### src/rtl/rom_arbiter.sv
// rom_arbiter
//   Shares one program ROM between the instruction-fetch port (port 0) and a
//   data/debug read port (port 1). One requester is granted per cycle; the
//   winner's address is registered onto the ROM, and the ROM word is returned
//   to the winning port two cycles after the grant.
//
// Parameters
//   ADDR_W     ROM word-address width (depth 2**ADDR_W)
//   DATA_W     ROM word width
//   FIXED_PRIO 0 = round-robin on ties, 1 = port 0 always wins ties
//
// Ports
//   clk, rst          clock, synchronous active-high reset
//   req0/addr0        port 0 request and word address
//   gnt0              port 0 accepted this cycle (combinational)
//   rvalid0/rdata0    port 0 one-cycle response pulse and held read data
//   req1 .. rdata1    same set for port 1
//   rom_addr/rom_sel  registered ROM address and select
//   rom_data          combinational ROM read data
module rom_arbiter #(
    parameter int unsigned ADDR_W     = 10,
    parameter int unsigned DATA_W     = 32,
    parameter bit          FIXED_PRIO = 1'b0
) (
    input  logic              clk,
    input  logic              rst,

    input  logic              req0,
    input  logic [ADDR_W-1:0] addr0,
    output logic              gnt0,
    output logic              rvalid0,
    output logic [DATA_W-1:0] rdata0,

    input  logic              req1,
    input  logic [ADDR_W-1:0] addr1,
    output logic              gnt1,
    output logic              rvalid1,
    output logic [DATA_W-1:0] rdata1,

    output logic [ADDR_W-1:0] rom_addr,
    output logic              rom_sel,
    input  logic [DATA_W-1:0] rom_data
);

    typedef enum logic {
        PORT0 = 1'b0,
        PORT1 = 1'b1
    } port_e;

    // Issue stage
    port_e             last_q, last_d;
    port_e             own_q, own_d;
    logic              vld_q, vld_d;
    logic [ADDR_W-1:0] rom_addr_q, rom_addr_d;
    logic              rom_sel_q, rom_sel_d;

    // Response stage
    logic              rvalid0_q, rvalid0_d;
    logic              rvalid1_q, rvalid1_d;
    logic [DATA_W-1:0] rdata0_q, rdata0_d;
    logic [DATA_W-1:0] rdata1_q, rdata1_d;

    // Arbitration. Grants are suppressed during reset so nothing issued in
    // the reset cycle can produce a response afterwards.
    always_comb begin
        gnt0 = 1'b0;
        gnt1 = 1'b0;
        if (!rst) begin
            if (req0 && req1) begin
                // On a tie the port that did not win last time goes next,
                // unless port 0 has fixed priority.
                if (FIXED_PRIO || (last_q == PORT1)) begin
                    gnt0 = 1'b1;
                end else begin
                    gnt1 = 1'b1;
                end
            end else begin
                gnt0 = req0;
                gnt1 = req1;
            end
        end
    end

    // Issue stage next state
    always_comb begin
        last_d     = last_q;
        own_d      = own_q;
        vld_d      = 1'b0;
        rom_sel_d  = 1'b0;
        rom_addr_d = rom_addr_q;
        if (gnt0) begin
            last_d     = PORT0;
            own_d      = PORT0;
            vld_d      = 1'b1;
            rom_sel_d  = 1'b1;
            rom_addr_d = addr0;
        end else if (gnt1) begin
            last_d     = PORT1;
            own_d      = PORT1;
            vld_d      = 1'b1;
            rom_sel_d  = 1'b1;
            rom_addr_d = addr1;
        end
    end

    // Response stage next state: the ROM word read in the cycle after the
    // grant is steered to the owning port; the other port's data holds.
    always_comb begin
        rvalid0_d = 1'b0;
        rvalid1_d = 1'b0;
        rdata0_d  = rdata0_q;
        rdata1_d  = rdata1_q;
        if (vld_q) begin
            if (own_q == PORT0) begin
                rvalid0_d = 1'b1;
                rdata0_d  = rom_data;
            end else begin
                rvalid1_d = 1'b1;
                rdata1_d  = rom_data;
            end
        end
    end

    always_ff @(posedge clk) begin
        if (rst) begin
            last_q     <= PORT1;
            own_q      <= PORT0;
            vld_q      <= 1'b0;
            rom_sel_q  <= 1'b0;
            rom_addr_q <= '0;
            rvalid0_q  <= 1'b0;
            rvalid1_q  <= 1'b0;
            rdata0_q   <= '0;
            rdata1_q   <= '0;
        end else begin
            last_q     <= last_d;
            own_q      <= own_d;
            vld_q      <= vld_d;
            rom_sel_q  <= rom_sel_d;
            rom_addr_q <= rom_addr_d;
            rvalid0_q  <= rvalid0_d;
            rvalid1_q  <= rvalid1_d;
            rdata0_q   <= rdata0_d;
            rdata1_q   <= rdata1_d;
        end
    end

    assign rom_addr = rom_addr_q;
    assign rom_sel  = rom_sel_q;
    assign rvalid0  = rvalid0_q;
    assign rvalid1  = rvalid1_q;
    assign rdata0   = rdata0_q;
    assign rdata1   = rdata1_q;

    always_ff @(posedge clk) begin
        if (!rst) begin
            assert (!(gnt0 && gnt1));
            assert (!(gnt0 && !req0));
            assert (!(gnt1 && !req1));
        end
    end

endmodule

### config.mk
export PLATFORM = ihp-sg13g2
export DESIGN_NAME = rom_arbiter
export DESIGN_NICKNAME = d
export VERILOG_FILES = /design/src/rtl/rom_arbiter.sv
export SDC_FILE = /design/constraint.sdc
export NUM_CORES = 1
export LEC_CHECK = 0
export BUFFER_PORTS_ARGS = -buffer_cell sg13g2_buf_2
export CAP_MARGIN = 5
export CORE_ASPECT_RATIO = 0.7
export CORE_MARGIN = 20
export CORE_UTILIZATION = 55
export DETAILED_ROUTE_END_ITERATION = 6
export PLACE_DENSITY = 0.88
export SLEW_MARGIN = 10
export SYNTH_ARGS = -nofsm -noshare
export SYNTH_HDL_FRONTEND = slang
export SYNTH_SLANG_ARGS = --single-unit
### constraint.sdc
create_clock -name clk -period 1.4 [get_ports clk]
set_input_delay 0.21 -clock clk [delete_from_list [all_inputs] [get_ports clk]]
set_output_delay 0.21 -clock clk [all_outputs]
set_load 0.03 [all_outputs]
### ihp-sg13g2_excerpts/config.mk
# Some lines of ihp-sg13g2/config.mk
# A value set with ?= is a default, which the design's own settings replace.
export DONT_USE_CELLS += \
sg13g2_lgcp_1 \
sg13g2_sighold \
sg13g2_slgcp_1 \
sg13g2_dfrbp_2
export IO_PLACER_V ?= Metal2
export IO_PLACER_H ?= Metal3
export MIN_ROUTING_LAYER    ?= Metal2
export MAX_ROUTING_LAYER    ?= Metal5
### ihp-sg13g2_excerpts/tech.lef
# Some lines of ihp-sg13g2/lef/sg13g2_tech.lef
LAYER Metal1
  TYPE ROUTING ;
  DIRECTION HORIZONTAL ;
  PITCH 0.42 ;
  WIDTH 0.16 ;
END Metal1
LAYER Metal2
  TYPE ROUTING ;
  DIRECTION VERTICAL ;
  PITCH 0.48 ;
  WIDTH 0.20 ;
END Metal2
LAYER Metal3
  TYPE ROUTING ;
  DIRECTION HORIZONTAL ;
  PITCH 0.42 ;
  WIDTH 0.20 ;
END Metal3
LAYER Metal4
  TYPE ROUTING ;
  DIRECTION VERTICAL ;
  PITCH 0.48 ;
  WIDTH 0.20 ;
END Metal4
LAYER Metal5
  TYPE ROUTING ;
  DIRECTION HORIZONTAL ;
  PITCH 0.42 ;
  WIDTH 0.20 ;
END Metal5
# Some lines of ihp-sg13g2/lef/sg13g2_stdcell.lef
SITE CoreSite
  CLASS CORE ;
  SIZE 0.48 BY 3.78 ;
END CoreSite
### ihp-sg13g2_excerpts/setRC.tcl
# Some lines of ihp-sg13g2/setRC.tcl
# Resistance in kohm and capacitance in pF, per um of wire. Final timing uses extracted values instead.
set_layer_rc -layer Metal2 -resistance 2.53519E-03 -capacitance 1.69121E-04
set_layer_rc -layer Metal3 -resistance 1.54329E-03 -capacitance 1.82832E-04
set_layer_rc -layer Metal4 -resistance 6.31424E-04 -capacitance 1.66454E-04
set_layer_rc -layer Metal5 -resistance 6.84051E-04 -capacitance 8.57431E-05
set_wire_rc -signal -resistance 2.07259E-03 -capacitance 1.73072E-04
set_wire_rc -clock -resistance 2.48603E-03 -capacitance 1.44812E-04
### ihp-sg13g2_excerpts/cells.lib
/* Parts of the Liberty data used for synthesis and timing (excerpt, values as in the source).
   Cells: for some kinds of gate, the type with the most instances after synthesis (run 1). Some
   cells of the worst setup path after layout (run 1) are included. Delay tables are given for some
   arcs of that path, cut to the rows and columns near its slews and loads. The other tables are
   samples, cut to their first index points. Other cells, attributes and tables are omitted. */
/* ihp-sg13g2/lib/sg13g2_stdcell_typ_1p20V_25C.lib */
library (sg13g2_stdcell_typ_1p20V_25C) {
  delay_model : table_lookup;
  capacitive_load_unit (1,pf);
  leakage_power_unit : "1pW";
  time_unit : "1ns";
  voltage_unit : "1V";
  nom_temperature : 25;
  nom_voltage : 1.2;
  operating_conditions (sg13g2_stdcell_typ_1p20V_25C) {
    process : 1;
    temperature : 25;
    voltage : 1.2;
  }
  power_lut_template (POWER_7x7ds1) {
    variable_1 : input_transition_time;
    variable_2 : total_output_net_capacitance;
  }
  lu_table_template (TIMING_DELAY_7x7ds1) {
    variable_1 : input_net_transition;
    variable_2 : total_output_net_capacitance;
  }
  power_lut_template (passive_POWER_7x1ds1) {
    variable_1 : input_transition_time;
  }
  cell (sg13g2_a21oi_1) {
    area : 9.072;
    cell_leakage_power : 114.477;
    pin (Y) {
      direction : "output";
      function : "!((A1*A2)+B1)";
    }
    pin (A1) {
      direction : "input";
      capacitance : 0.00301392;
    }
    pin (A2) {
      direction : "input";
      capacitance : 0.00304949;
    }
    pin (B1) {
      direction : "input";
      capacitance : 0.00287829;
    }
  }
  cell (sg13g2_and2_1) {
    area : 9.072;
    pin (X) {
      direction : "output";
      function : "(A*B)";
      timing () {
        related_pin : "A";
        timing_sense : positive_unate;
        timing_type : combinational;
        cell_fall (TIMING_DELAY_7x7ds1) {
          index_1 ("0.0186, 0.0966, 0.174");
          index_2 ("0.001, 0.0234");
          values ( \
            "0.0563805, 0.112298", \
            "0.0899375, 0.147249", \
            "0.110853, 0.169767" \
          );
        }
      }
    }
    pin (A) {
      direction : "input";
      capacitance : 0.00254256;
    }
    pin (B) {
      direction : "input";
      capacitance : 0.00253612;
    }
  }
  cell (sg13g2_buf_2) {
    area : 9.072;
    cell_leakage_power : 181.545;
    pin (X) {
      direction : "output";
      function : "A";
      timing () {
        related_pin : "A";
        timing_sense : positive_unate;
        timing_type : combinational;
        cell_fall (TIMING_DELAY_7x7ds1) {
          index_1 ("0.0186, 0.0966");
          index_2 ("0.001, 0.0468");
          values ( \
            "0.0610477, 0.122568", \
            "0.0973287, 0.160149" \
          );
        }
      }
    }
    pin (A) {
      direction : "input";
      capacitance : 0.00261926;
    }
  }
  cell (sg13g2_dfrbpq_1) {
    area : 48.9888;
    cell_leakage_power : 510.516;
    pin (Q) {
      direction : "output";
      function : "IQ";
      timing () {
        related_pin : "CLK";
        timing_sense : non_unate;
        timing_type : rising_edge;
        cell_fall (TIMING_DELAY_7x7ds1) {
          index_1 ("0.0186, 0.0966");
          index_2 ("0.001, 0.0234");
          values ( \
            "0.154285, 0.209118", \
            "0.191894, 0.246853" \
          );
        }
      }
    }
    pin (CLK) {
      direction : "input";
      capacitance : 0.00276968;
      internal_power () {
        rise_power (passive_POWER_7x1ds1) {
          index_1 ("0.0186, 0.0966");
          values ( \
            "0.0110468, 0.0106605" \
          );
        }
      }
    }
    pin (D) {
      direction : "input";
      capacitance : 0.00141962;
    }
    pin (RESET_B) {
      direction : "input";
      capacitance : 0.00508666;
    }
    ff (IQ,IQN) {
      clear : "RESET_B'";
      clocked_on : "CLK";
      next_state : "D";
    }
  }
  cell (sg13g2_nand2_1) {
    area : 7.2576;
    cell_leakage_power : 81.2456;
    pin (Y) {
      direction : "output";
      function : "!(A*B)";
      internal_power () {
        related_pin : "B";
        rise_power (POWER_7x7ds1) {
          index_1 ("0.0186, 0.0966");
          index_2 ("0.001, 0.0234, 0.039");
          values ( \
            "0.00191815, 0.00206323, 0.00203896", \
            "0.00176814, 0.00192937, 0.00193448" \
          );
        }
      }
    }
    pin (A) {
      direction : "input";
      capacitance : 0.00288593;
    }
    pin (B) {
      direction : "input";
      capacitance : 0.00297812;
    }
  }
  cell (sg13g2_nand2b_2) {
    area : 14.5152;
    pin (Y) {
      direction : "output";
      function : "!(!A_N*B)";
      timing () {
        related_pin : "A_N";
        timing_sense : positive_unate;
        timing_type : combinational;
        cell_fall (TIMING_DELAY_7x7ds1) {
          index_1 ("0.0186, 0.0966");
          index_2 ("0.001, 0.0468");
          values ( \
            "0.0842136, 0.188233", \
            "0.122387, 0.226631" \
          );
        }
      }
    }
    pin (A_N) {
      direction : "input";
      capacitance : 0.00219968;
    }
    pin (B) {
      direction : "input";
      capacitance : 0.00561566;
    }
  }
}
## After elaboration in Yosys (flattened, before gate mapping)

Cells that the tools add are included.

| word-level totals | value |
|---|---|
| flip-flop bits (word level) | 79 |
| input port bits | 56 |
| output and inout bits | 79 |
| logic and storage cells | 30 |

| operators by class | value |
|---|---|
| muxes and demuxes | 14 |
| bitwise operators | 2 |
| reductions and logical operators | 6 |

Operator list:

| cell | number |
|---|---|
| 10-bit 2-to-1 mux | 2 |
| 1-bit 2-to-1 mux | 12 |
| 2-bit AND reduction | 2 |
| 2-bit OR reduction | 2 |
| 1-bit NOT | 2 |
| 2-bit nonzero test | 1 |
| 1-bit logical AND | 1 |

## Depth between registers and ports, before layout

Gate-level depths: netlist (run 1).

| depth | value |
|---|---|
| depth after elaboration | 5 |
| depth in mapped cells | 6 |
| gate-level depth less buffers | 3 |

## Worst setup path before layout (run 1)

Ideal clock, no wire load.

| timing path | value |
|---|---|
| path type | input-to-output |
| start point | input rst |
| end point | output gnt0 |
| arrival time | 0.650 ns |
| required time | 1.190 ns |
| slack | 0.540 ns |
| stages | 5 |
| path through | buf_8 > nor2b_2 > buf_8 > buf_8 > and2_1 |

| between the ends | value |
|---|---|
| cells in the longest elaborated chain, start to end | 1 |

RTL lines:

| what | line | text |
|---|---|---|
| start: declaration | 26 | `input logic rst,` |
| 1-bit 2-to-1 mux | 68 | `if (!rst) begin` |
| end: declaration | 30 | `output logic gnt0,` |

No other way between the ends.

## Worst setup path in the final report (run 1)

| timing path | value |
|---|---|
| start point | register last_q |
| end point | output gnt0 |

| between the ends | value |
|---|---|
| cells in the longest elaborated chain, start to end | 3 |

RTL lines:

| what | line | text |
|---|---|---|
| start: declaration | 51 | `port_e last_q, last_d;` |
| start signal: assignment | 136 | `last_q <= last_d;` |
| 1-bit 2-to-1 mux | 72 | `if (FIXED_PRIO \|\| (last_q == PORT1)) begin` |
| 1-bit 2-to-1 mux | 69 | `if (req0 && req1) begin` |
| 1-bit 2-to-1 mux | 68 |  |

No other way between the ends.

## Cells and area after synthesis (run 1), for the excerpt's cell types

Cells by type:

| cell | number | total area (µm²) |
|---|---|---|
| nand2_1 | 132 | 958.0 |
| dfrbpq_1 | 79 | 3870.1 |
| a21oi_1 | 65 | 589.7 |
| buf_2 | 12 | 108.9 |
| and2_1 | 11 | 99.8 |
| nand2b_2 | 1 | 14.5 |
| other types (16) | 67 | 780.2 |
| total | 367 | 6421.2 |

## Cell delays on the worst setup path of the routed design (run 1)

With extracted wires. A load is pins plus wire; the timer also models wire resistance, so a delay can differ from the table's value at that load.

| launch | value |
|---|---|
| path type | reg-to-output |
| clock arrival at the launching flip-flop | 0.3272 ns |

Arc by arc:

| cell | pins | edges | input wire delay (ns) | input slew (ns) | fanout | output load (pF) | arc delay (ns) | output arrival (ns) |
|---|---|---|---|---|---|---|---|---|
| dfrbpq_1 | CLK->Q | rise->fall | 0.0000 | 0.0317 | 3 | 0.0109 | 0.1847 | 0.5119 |
| nand2b_2 | A_N->Y | fall->fall | 0.0001 | 0.0418 | 8 | 0.0332 | 0.1685 | 0.6804 |
| and2_1 | A->X | fall->fall | 0.0002 | 0.1138 | 1 | 0.0034 | 0.1008 | 0.7814 |
| buf_2 | A->X | fall->fall | 0.0000 | 0.0244 | 1 | 0.0328 | 0.1063 | 0.8877 |

| end of the path | value |
|---|---|
| arrival time | 0.8881 ns |
| required time | 1.1900 ns |
| slack | 0.3019 ns |

==> results.md, run 1 <==
* Most frequent cell after synthesis: nand2_1
* Run status: finished with violations
* Starting Density at 57.4%
* Comb power frac at 9.4%
* Die X at 169 µm
* Hpwl dp at ~12,000 µm
* Post-synthesis cell type count at 22
* Initial antenna violation count at 0
* Overflow after GRT at 0
* Main flop type after synthesis: dfrbpq_1
* Max incr delay on CP at 0.18 ns
* Ys Warns at 1
* CP top delay family: simple AND/OR/NAND/NOR gates
* DR WL/cell at 23.3 µm
* Total power at 5.12 mW
* Critical path arrival at 0.89 ns
* Post-cts resize count at 0
* Max cap viols at 0
* Clock skew at 0.00287 ns
* Largest net degree at the start of global routing at 17
* Slew Limit Fails at 0
* Share of cells above drive strength 1 at 27.9%
* ANT nets after route at 0
* Multi-input gate area at ~2200 µm²
* Tapcell Cnt at 0
* Post-CTS Hold Fix Bufs at 0
* DR pass1 iterations at 4
* CTS Sinks at 79
* Area Overhead vs Synth at 33.9%
* Sw Ratio at 17.4%
* DRC at 0
* Leakage at approximately 210 nW
* Num rows at 23
* Crit path cell chain: nand2b_2 -> and2_1 -> buf_2
* Via/cell ratio at 5.09
* Sequential share of power at 63.0%
* Die Y at 130 µm
* First-pass GRT wire length at 21,800 µm
* Share of the synthesized area in the top cell type at between 60% and 70%
* Num CTS Buffers at 17
* Vias in the first global route at 3,290
* Slew headroom at between 80% and 90%
* Fin crit period at 1.10 ns
* Post-CTS Setup Bufs at 0
* Fill cells at 495
* DRT iter0 DRCs at about 150
* Failing checks: max-fanout violations
* Setup TNS at 0 ns
* Final hold vios at 0
* Die area at between 20,000 and 25,000 µm²
* Most instantiated cells after synthesis: 132 x nand2_1, 79 x dfrbpq_1, 65 x a21oi_1
* RSZ-0062 raised after global routing: false
* Data required time at the worst endpoint at approximately 1.2 ns
* Fin crit share at 78.4%
* I/O Buffers at 134
* WP buf/inv at 1
* CP Max Fanout at 8
* Via count at roughly 3,100
* P per Cell Area at 595 nW/µm²
* Synth top area cells: dfrbpq_1 60%, nand2_1 15%, a21oi_1 9.2%
* Yosys top cell by area: dfrbpq_1
* GRT Util Overall at 8.75%
* # IOs at 135
* Post-Syn Area per Cell at 17.5 µm²
* Clk pwr share at 27.6%
* Kind of critical path: reg -> out
* DRT Wirelength at 14,200 µm
* Crit path max-delay cell type: dfrbpq_1
* Crit path from: last_q$_SDFFE_PP1P_
* Core Util, Final at 76.9%
* Clock latency on the worst-skew pair at between 0.3 and 0.4 ns
* Startpoint types: flip-flop
* Final nets at 667
* CTS H-Tree Depth at 4
* Max Clk Rate at a little over 900 MHz
* Diodes inserted at 0
* Reg clk slew, reported paths at approximately 0.03 ns
* Yosys reg bits at 79
* Cells after synthesis at 367
* Reg2reg start: rom_sel$_SDFF_PP0_
* Core footprint at 11,200 µm²
* Sequential area share after synthesis at 60.3%
* Cell at the root of the clock tree: buf_4
* Worst Hold Class: in -> reg
* Internal at around 4.2 mW
* Max VDD drop at 5.02 mV
* Post-synthesis cell area at 6420 µm²
* Final setup viols at 0
* Psw at around 0.89 mW
* Slew @ Worst Pin at between 0.2 and 0.3 ns
* Critical Path End Type: primary output
* Hold Path Origin: rom_data[30]
* Final hold slack at 0.0579 ns
* GPL Wtd Cong at 0.561
* Max Buffers Root-to-Sink at 2
* Seq. cell area at between 3000 and 4000 µm²
* Max-fanout violation count at 1
* CTS tree: done
## cells by family (layout without fill, tap and decap cells)
family,count (synthesis),count (layout),share of synthesized area (%)
compound gates,75,75,11.3
buf+inv,29,194,5.03
flops,79,79,60.3
other cells,1,79,0.113
simple gates,183,183,23.3
## sequential cells by signal, summed over array words and instances, names as in the netlist
name	cells
rom_sel	1
rvalid0	1
rdata1	32
rvalid1	1
own_q	1
last_q	1
rom_addr	10
rdata0	32
## final timing paths
kind / endpoint / slack [ns] / depth (start not counted)
min: rdata1[30]$_SDFFE_PP0P_ / 0.06 / 3
max reg2reg: rdata0[5]$_SDFFE_PP0P_ / 0.37 / 5
max: gnt0 / 0.30 / 3
min reg2reg: rdata1[12]$_SDFFE_PP0P_ / 0.30 / 2
## worst min-delay path, stage by stage
cell     delay [ns]
buf_2          0.06
nand2_1        0.03
a21oi_1        0.05
## per-layer routing
layer   wire length, µm  GRT usage (%)  vias to the layer above
Metal3             6540           14.3                       42
Metal1                -              -                     1685
Metal2             7470           21.6                     1380
Metal4              195              0                        0
Metal5                0              0                        -
## metrics by stage
| stage | cells | worst slack, ns | cell area [µm²] |
|---|---|---|---|
| 2_1_floorplan | 445 | 0.540 | 6990 |
| 3_3_place_gp | 592 | 0.323 | 8200 |
| 3_5_place_dp | 592 | 0.271 | 8200 |
| 4_1_cts | 610 | 0.278 | 8600 |
| 5_1_grt | 610 | 0.230 | 8600 |
| 6_report | 610 | 0.302 | 8600 |
## placed cells by master (no fill, tap or decap), types with 3 or more instances in the layout
cell type,n
buf_2,140
nor2_1,3
nand2b_1,10
nand3_1,6
tiehi,79
buf_1,33
and3_2,8
a21oi_1,65
buf_8,16
dfrbpq_1,79
and2_1,11
nand2_1,132
a221oi_1,8
inv_1,3
or3_1,8
## final cells by class
| type | count | share of cell area [%] |
|---|---|---|
| Tie cell | 79 | 6.67 |
| Multi-Input combinational cell | 258 | 25.8 |
| Clock buffer | 17 | 4.56 |
| Timing Repair Buffer | 174 | 17.7 |
| Sequential cell | 79 | 45.0 |
| Clock inverter | 1 | 0.0633 |
| Inverter | 2 | 0.127 |
## power groups by stage
stage	sequential [mW]	clock (mW)	combinational, mW
final	3.22	1.41	0.479
after floorplan	3.34	0	0.190
after global routing	3.23	1.51	0.523
after global placement	3.25	0	0.467
after CTS	3.22	1.44	0.478
after detailed placement	3.25	0	0.477
Note: power is estimated with default switching activity, not from simulation.
==> inputs of run 2 (changes only) <==
- CORE_UTILIZATION: 55 -> 46
- PLACE_DENSITY: 0.88 -> 0.78
- clock period: 1.4 -> 1 ns (I/O delays scaled with it)
==> run 2 against run 1 <==
The flow still finishes with violations (max-fanout violations). Die area increased by 14%. Critical endpoint unchanged. Clock-buffer cell count unchanged. Global-route usage decreased by 0.54 points. Setup slack got worse by 0.27 ns. Critical path type unchanged.
==> results.md, run 2 (synthesized netlist as in run 1, its figures left out) <==
* Core footprint at 13,300 µm² (+19%)
* P per Cell Area at 940 nW/µm² (+58%)
* GRT Util Overall at 8.21% (-0.54 points)
* Largest net degree at the start of global routing at 17 (unchanged)
* Slew @ Worst Pin at 0.178 ns (-0.0790 ns)
* Via/cell ratio at 5.08 (-0.19%)
* Final setup viols at 0 (unchanged)
* CTS tree: done
* GPL Wtd Cong at 0.579 (+3.3%)
* Fin crit period at 0.965 ns
* Clock skew at 0.00743 ns (+0.00456 ns)
* Overflow after GRT at 0 (unchanged)
* Reg2reg setup slack at 0.06 ns (-0.31 ns)
* Area Overhead vs Synth at 42.8%
* Final nets at 676 (+1.3%)
* Reg2Reg Depth at 5 (unchanged)
* ANT nets after route at 0 (unchanged)
* Leakage at 320 nW (+50%)
* Most frequent cells in the layout: 139 x buf_2, 130 x nand2_1, 79 x dfrbpq_1, 79 x tiehi, 65 x a21oi_1
* Slew headroom at 92.9% (+3.2 points)
* DR WL/cell at 24.8 µm (+6.4%)
* Hold path depth at 3 (unchanged)
* Data required time at the worst endpoint at 0.85 ns (-0.34 ns)
* # IOs at 135 (unchanged)
* Vias in the first global route at 3,440 (+4.6%)
* Reg clk slew, reported paths at 0.03 ns (about the same)
* Run status: finished with violations
* CTS H-Tree Depth at 4 (unchanged)
* Die area at 25,200 µm² (+14%)
* Tapcell Cnt at 0 (unchanged)
* Max VDD drop at 11.6 mV (+130%)
* Post-CTS Hold Fix Bufs at 0 (unchanged)
* Length of routed wiring on Metal2 at 8400 µm (+12%)
* Hold Path Origin: rom_data[12]
* DRT iter0 DRCs at 128 (-17%)
* Final hold vios at 0 (unchanged)
* CP Max Fanout at 4 (-4)
* Final hold slack at 0.0360 ns (-0.0219 ns)
* Max cap viols at 0 (unchanged)
* CTS Sinks at 79 (unchanged)
* Startpoint types: flip-flop
* Max Clk Rate at 1040 MHz
* Initial antenna violation count at 0 (unchanged)
* Worst Hold Class: in -> reg
* I/O Buffers at 134 (unchanged)
* DRT Wirelength at 15,300 µm (+7.9%)
* Reg2reg end: rom_addr[3]$_SDFFE_PP0P_
* DR WL Metal3 at 6710 µm (+2.6%)
* Hpwl dp at 12,600 µm (+6.1%)
* DRC at 0 (unchanged)
* Starting Density at 48.3% (-9.1 points)
* Via count at 3,147 (+1.3%)
* DR pass1 iterations at 4 (unchanged)
* Num rows at 25 (+8.7%)
* Most common cell after layout, fill and taps aside: buf_2
* Share of cells above drive strength 1 at 29.4% (+1.5 points)
* Reg2reg start: last_q$_SDFFE_PP1P_
* Failing checks: max-fanout violations
* Critical path arrival at 0.82 ns (-0.07 ns)
* Cell at the root of the clock tree: buf_8
* Worst Hold End: rdata1[12]$_SDFFE_PP0P_
* Diodes inserted at 0 (unchanged)
* Fin crit share at 96.5%
* Metal4 WL post-DR at 221 µm (+13%)
* Kind of critical path: reg -> out
* Die Y at 139 µm (+6.5%)
* Critical Path End Type: primary output
* Core Util, Final at 69.0% (-7.9 points)
* Num CTS Buffers at 17 (unchanged)
* Die X at 181 µm (+7.1%)
* Slew Limit Fails at 0 (unchanged)
* Max Buffers Root-to-Sink at 2 (unchanged)
* Clock latency on the worst-skew pair at 0.29 ns (-0.04 ns)
* First-pass GRT wire length at 23,300 µm (+7.1%)
* Max-fanout violation count at 1 (unchanged)
-- run 2: changes by cell type in the layout (fill, tap and decap cells not counted) --
cell	before	now
buf_16	0	16
buf_4	2	5
nand2_2	0	2
buf_2	140	139
nand2_1	132	130
buf_1	33	32
buf_8	16	8
-- run 2: worst max-delay path by stage --
| stage | start | to | slack [ns] | depth (start not counted) |
|---|---|---|---|---|
| floorplan | rom_sel$_SDFF_PP0_ | rdata1[10]$_SDFFE_PP0P_ | 0.17 | 5 |
| global placement | own_q$_SDFFE_PP0P_ | rdata1[9]$_SDFFE_PP0P_ | 0.03 | 4 |
| detailed placement | own_q$_SDFFE_PP0P_ | rdata1[8]$_SDFFE_PP0P_ | 0.004 | 4 |
| CTS | last_q$_SDFFE_PP1P_ | gnt0 | 0.01 | 3 |
| global route | last_q$_SDFFE_PP1P_ | rom_addr[3]$_SDFFE_PP0P_ | -0.02 | 5 |
| finish | last_q$_SDFFE_PP1P_ | gnt0 | 0.03 | 3 |
-- run 2: cell type report --
cell class                 instances  area [µm²]
clock buffer                      17         749
clock inverter                     1        5.44
fill                             650        4120
inverter                           2        10.9
multi-input combinational        258        2230
sequential                        79        3870
tie                               79         573
timing repair buffer             183        1730
-- run 2: what timing repair did --
action | in CTS | in global routing
setup buffers | 0 | 3
gates resized for setup | 1 | 1
endpoints found under the setup margin | 2 | 2
-- run 2: per-stage QoR --
stage          worst slack, ns  setup TNS (ns)  instance area (µm²)  std cells  power, mW
2_1_floorplan            0.172               0                 6990        445       4.95
3_3_place_gp            0.0270               0                 8380        598       5.25
3_5_place_dp           0.00431               0                 8380        598       5.27
4_1_cts                 0.0117               0                 9140        616       8.66
5_1_grt                -0.0184         -0.0293                 9170        619       8.85
6_report                0.0348               0                 9170        619       8.62
-- run 2: layer usage --
layer	GRT usage, %	part of all wire (%)
Metal3	13.1	44
Metal5	0	0
Metal2	20.6	55
Metal4	0	1.4
-- run 2: worst max-delay path, stage by stage (launching register included) --
cell and delay, ns:
dfrbpq_1 0.19, nand2b_2 0.14, and2_1 0.09, buf_2 0.11
-- run 2: power breakdown --
group / internal (mW) / switching [mW] / total, mW
Sequential: 4.47 / 0.0554 / 4.52
Combinational: 0.280 / 0.439 / 0.719
Clock: 2.39 / 0.985 / 3.38
Total: 7.14 / 1.48 / 8.62
==> inputs of run 3 (changes only) <==
- CAP_MARGIN: 5 -> default
- CORE_UTILIZATION: 46 -> 55
- PLACE_DENSITY: 0.78 -> 0.88
- clock period: 1 -> 1.18 ns (I/O delays scaled with it)
==> run 3 against run 2 <==
The flow still finishes with violations (max-fanout violations). Critical path depth did not move. Die area fell by 12%. Sequential share of layout area rose by 2.2 points. Total power fell by 29%. Critical endpoint unchanged. Setup slack improved by 0.067 ns. Worst hold slack got worse by 0.010 ns. Register-to-register slack improved by 0.14 ns.
==> results.md, run 3 (synthesized netlist as in run 1, its figures left out) <==
* Run status: finished with violations
* Failing checks: max-fanout violations
* Critical path arrival at 0.90 ns (+0.08 ns)
* Via/cell ratio at 5.17 (+1.7%)
* Core footprint at 11,200 µm² (-16%)
* Reg clk slew, reported paths at 0.03 ns (about the same)
* Most common cell after layout, fill and taps aside: buf_2
* CP top delay family: simple AND/OR/NAND/NOR gates
* Diodes inserted at 0 (unchanged)
* Max Buffers Root-to-Sink at 2 (unchanged)
* Sequential share of power at 62.7% (+10 points)
* Via count at 3,171 (+0.76%)
* Num rows at 23 (-8.0%)
* Crit path depth at 3 (unchanged)
* Max incr delay on CP at 0.19 ns (about the same)
* Largest net degree at the start of global routing at 17 (unchanged)
* Reg2reg setup slack at 0.20 ns (+0.14 ns)
* Setup TNS at 0 ns (unchanged)
* GRT Util Overall at 8.93% (+0.71 points)
* WP buf/inv at 1 (unchanged)
* Post-cts resize count at 0 (-1)
* Reg2reg start: rom_sel$_SDFF_PP0_
* GPL Wtd Cong at 0.561 (-3.1%)
* Vias in the first global route at 3,374 (-1.9%)
* Fin crit period at 1.08 ns
* Cell at the root of the clock tree: buf_4
* Area Overhead vs Synth at 35.6%
* CTS H-Tree Depth at 4 (unchanged)
* DRT Wirelength at 14,600 µm (-4.5%)
* Final hold slack at 0.0256 ns (-0.0103 ns)
* Sw Ratio at 17.6% (+0.43 points)
* CTS Sinks at 79 (unchanged)
* Kind of critical path: reg -> out
* Fin crit share at 91.4%
* Clock latency on the worst-skew pair at 0.33 ns (+0.04 ns)
* DR pass1 iterations at 4 (unchanged)
* I/O Buffers at 134 (unchanged)
* Reg2reg end: rdata1[23]$_SDFFE_PP0P_
* Crit path cell chain: nand2b_2 -> and2_1 -> buf_2
* Tapcell Cnt at 0 (unchanged)
* Worst Hold Class: in -> reg
* Starting Density at 57.4% (+9.1 points)
* Initial antenna violation count at 0 (unchanged)
* Comb power frac at 9.7% (+1.4 points)
* Max-fanout violation count at 1 (unchanged)
* Die Y at 130 µm (-6.1%)
* CTS tree: done
* Hold path depth at 3 (unchanged)
* Max VDD drop at 32.4 mV (+180%)
* Clock skew at 0.00644 ns (-0.000994 ns)
* Slew headroom at 85.8% (-7.1 points)
* Critical Path End Type: primary output
* Place WS at 0.178 ns (+0.174 ns)
* Crit path max-delay cell type: dfrbpq_1
* Psw at 1.07 mW (-27%)
* Leakage at 212 nW (-34%)
* Worst Slack Setup Final at 0.101 ns (+0.0666 ns)
* Reg2Reg Depth at 4 (-1)
* Die area at 22,100 µm² (-12%)
* # IOs at 135 (unchanged)
* Final hold vios at 0 (unchanged)
* CP Max Fanout at 8 (+4)
* Final setup viols at 0 (unchanged)
* Max cap viols at 0 (unchanged)
* Startpoint types: flip-flop
* Overflow after GRT at 0 (unchanged)
* Data required time at the worst endpoint at 1.00 ns (+0.15 ns)
* Slew Limit Fails at 0 (unchanged)
* Slew @ Worst Pin at 0.356 ns (+0.178 ns)
* Clk pwr share at 27.6% (-12 points)
* Die X at 169 µm (-6.7%)
* Core Util, Final at 77.8% (+8.9 points)
* DRT iter0 DRCs at 147 (+15%)
* First-pass GRT wire length at 22,100 µm (-5.0%)
* Internal at 5.03 mW (-30%)
* DR WL/cell at 23.9 µm (-3.6%)
* Hpwl dp at 12,400 µm (-1.9%)
* Crit path from: last_q$_SDFFE_PP1P_
* Critical Path Sink: gnt0
* ANT nets after route at 0 (unchanged)
* Num CTS Buffers at 17 (unchanged)
* Post-CTS Setup Bufs at 0 (unchanged)
* DRC at 0 (unchanged)
* P per Cell Area at 701 nW/µm² (-25%)
* Most frequent cells in the layout: 138 x buf_2, 132 x nand2_1, 79 x dfrbpq_1, 79 x tiehi, 65 x a21oi_1
* Max Clk Rate at around 900 MHz
* RSZ-0062 raised after global routing: false
* Post-CTS Hold Fix Bufs at 0 (unchanged)
* Share of cells above drive strength 1 at 28.2% (-1.2 points)
* Final nets at 670 (-0.89%)
-- run 3: cell type report --
cell class | count | area [µm²]
flip-flops and latches | 79 | 3870
fillers | 485 | 2480
multi-input cells | 258 | 2220
repair buffers | 177 | 1630
tie cells | 79 | 573
clock buffers | 17 | 392
inverters | 2 | 10.9
clock inverters | 1 | 5.44
-- run 3: worst min-delay path: stages --
cell and delay (ns):
buf_2 0.06, nand2_1 0.03, a21oi_1 0.05
-- run 3: power groups by stage --
stage          clock, mW  sequential [mW]  combinational, mW
2_1_floorplan          0             3.97              0.225
3_3_place_gp           0             3.86              0.569
3_5_place_dp           0             3.86              0.583
4_1_cts             1.71             3.83              0.585
5_1_grt             1.80             3.83              0.641
6_report            1.69             3.83              0.589
-- run 3: how the worst min path moves through the flow --
stage	from	to	slack (ns)
final	rom_data[31]	rdata0[31]$_SDFFE_PP0P_	0.03
after global routing	rom_data[20]	rdata1[20]$_SDFFE_PP0P_	0.0004
after floorplan	rom_data[0]	rdata0[0]$_SDFFE_PP0P_	0.28
after CTS	rom_data[20]	rdata1[20]$_SDFFE_PP0P_	0.01
after global placement	rdata1[20]$_SDFFE_PP0P_	rdata1[20]$_SDFFE_PP0P_	0.28
after detailed placement	rdata1[29]$_SDFFE_PP0P_	rdata1[29]$_SDFFE_PP0P_	0.29
-- run 3: per-layer routing --
metal | global-route usage, % | vias up | routed length [µm]
Metal5 | 0 | - | 29
Metal3 | 14.6 | 67 | 6450
Metal4 | 0 | 2 | 238
Metal1 | - | 1684 | -
Metal2 | 21.9 | 1418 | 7920
-- run 3: per-stage QoR --
step                      instances  instance area [µm²]  total power, mW
after floorplan                 445                 6990             4.19
after detailed placement        594                 8290             4.45
after CTS                       612                 8690             6.12
final                           613                 8710             6.10
after global placement          594                 8290             4.43
after global routing            613                 8710             6.28
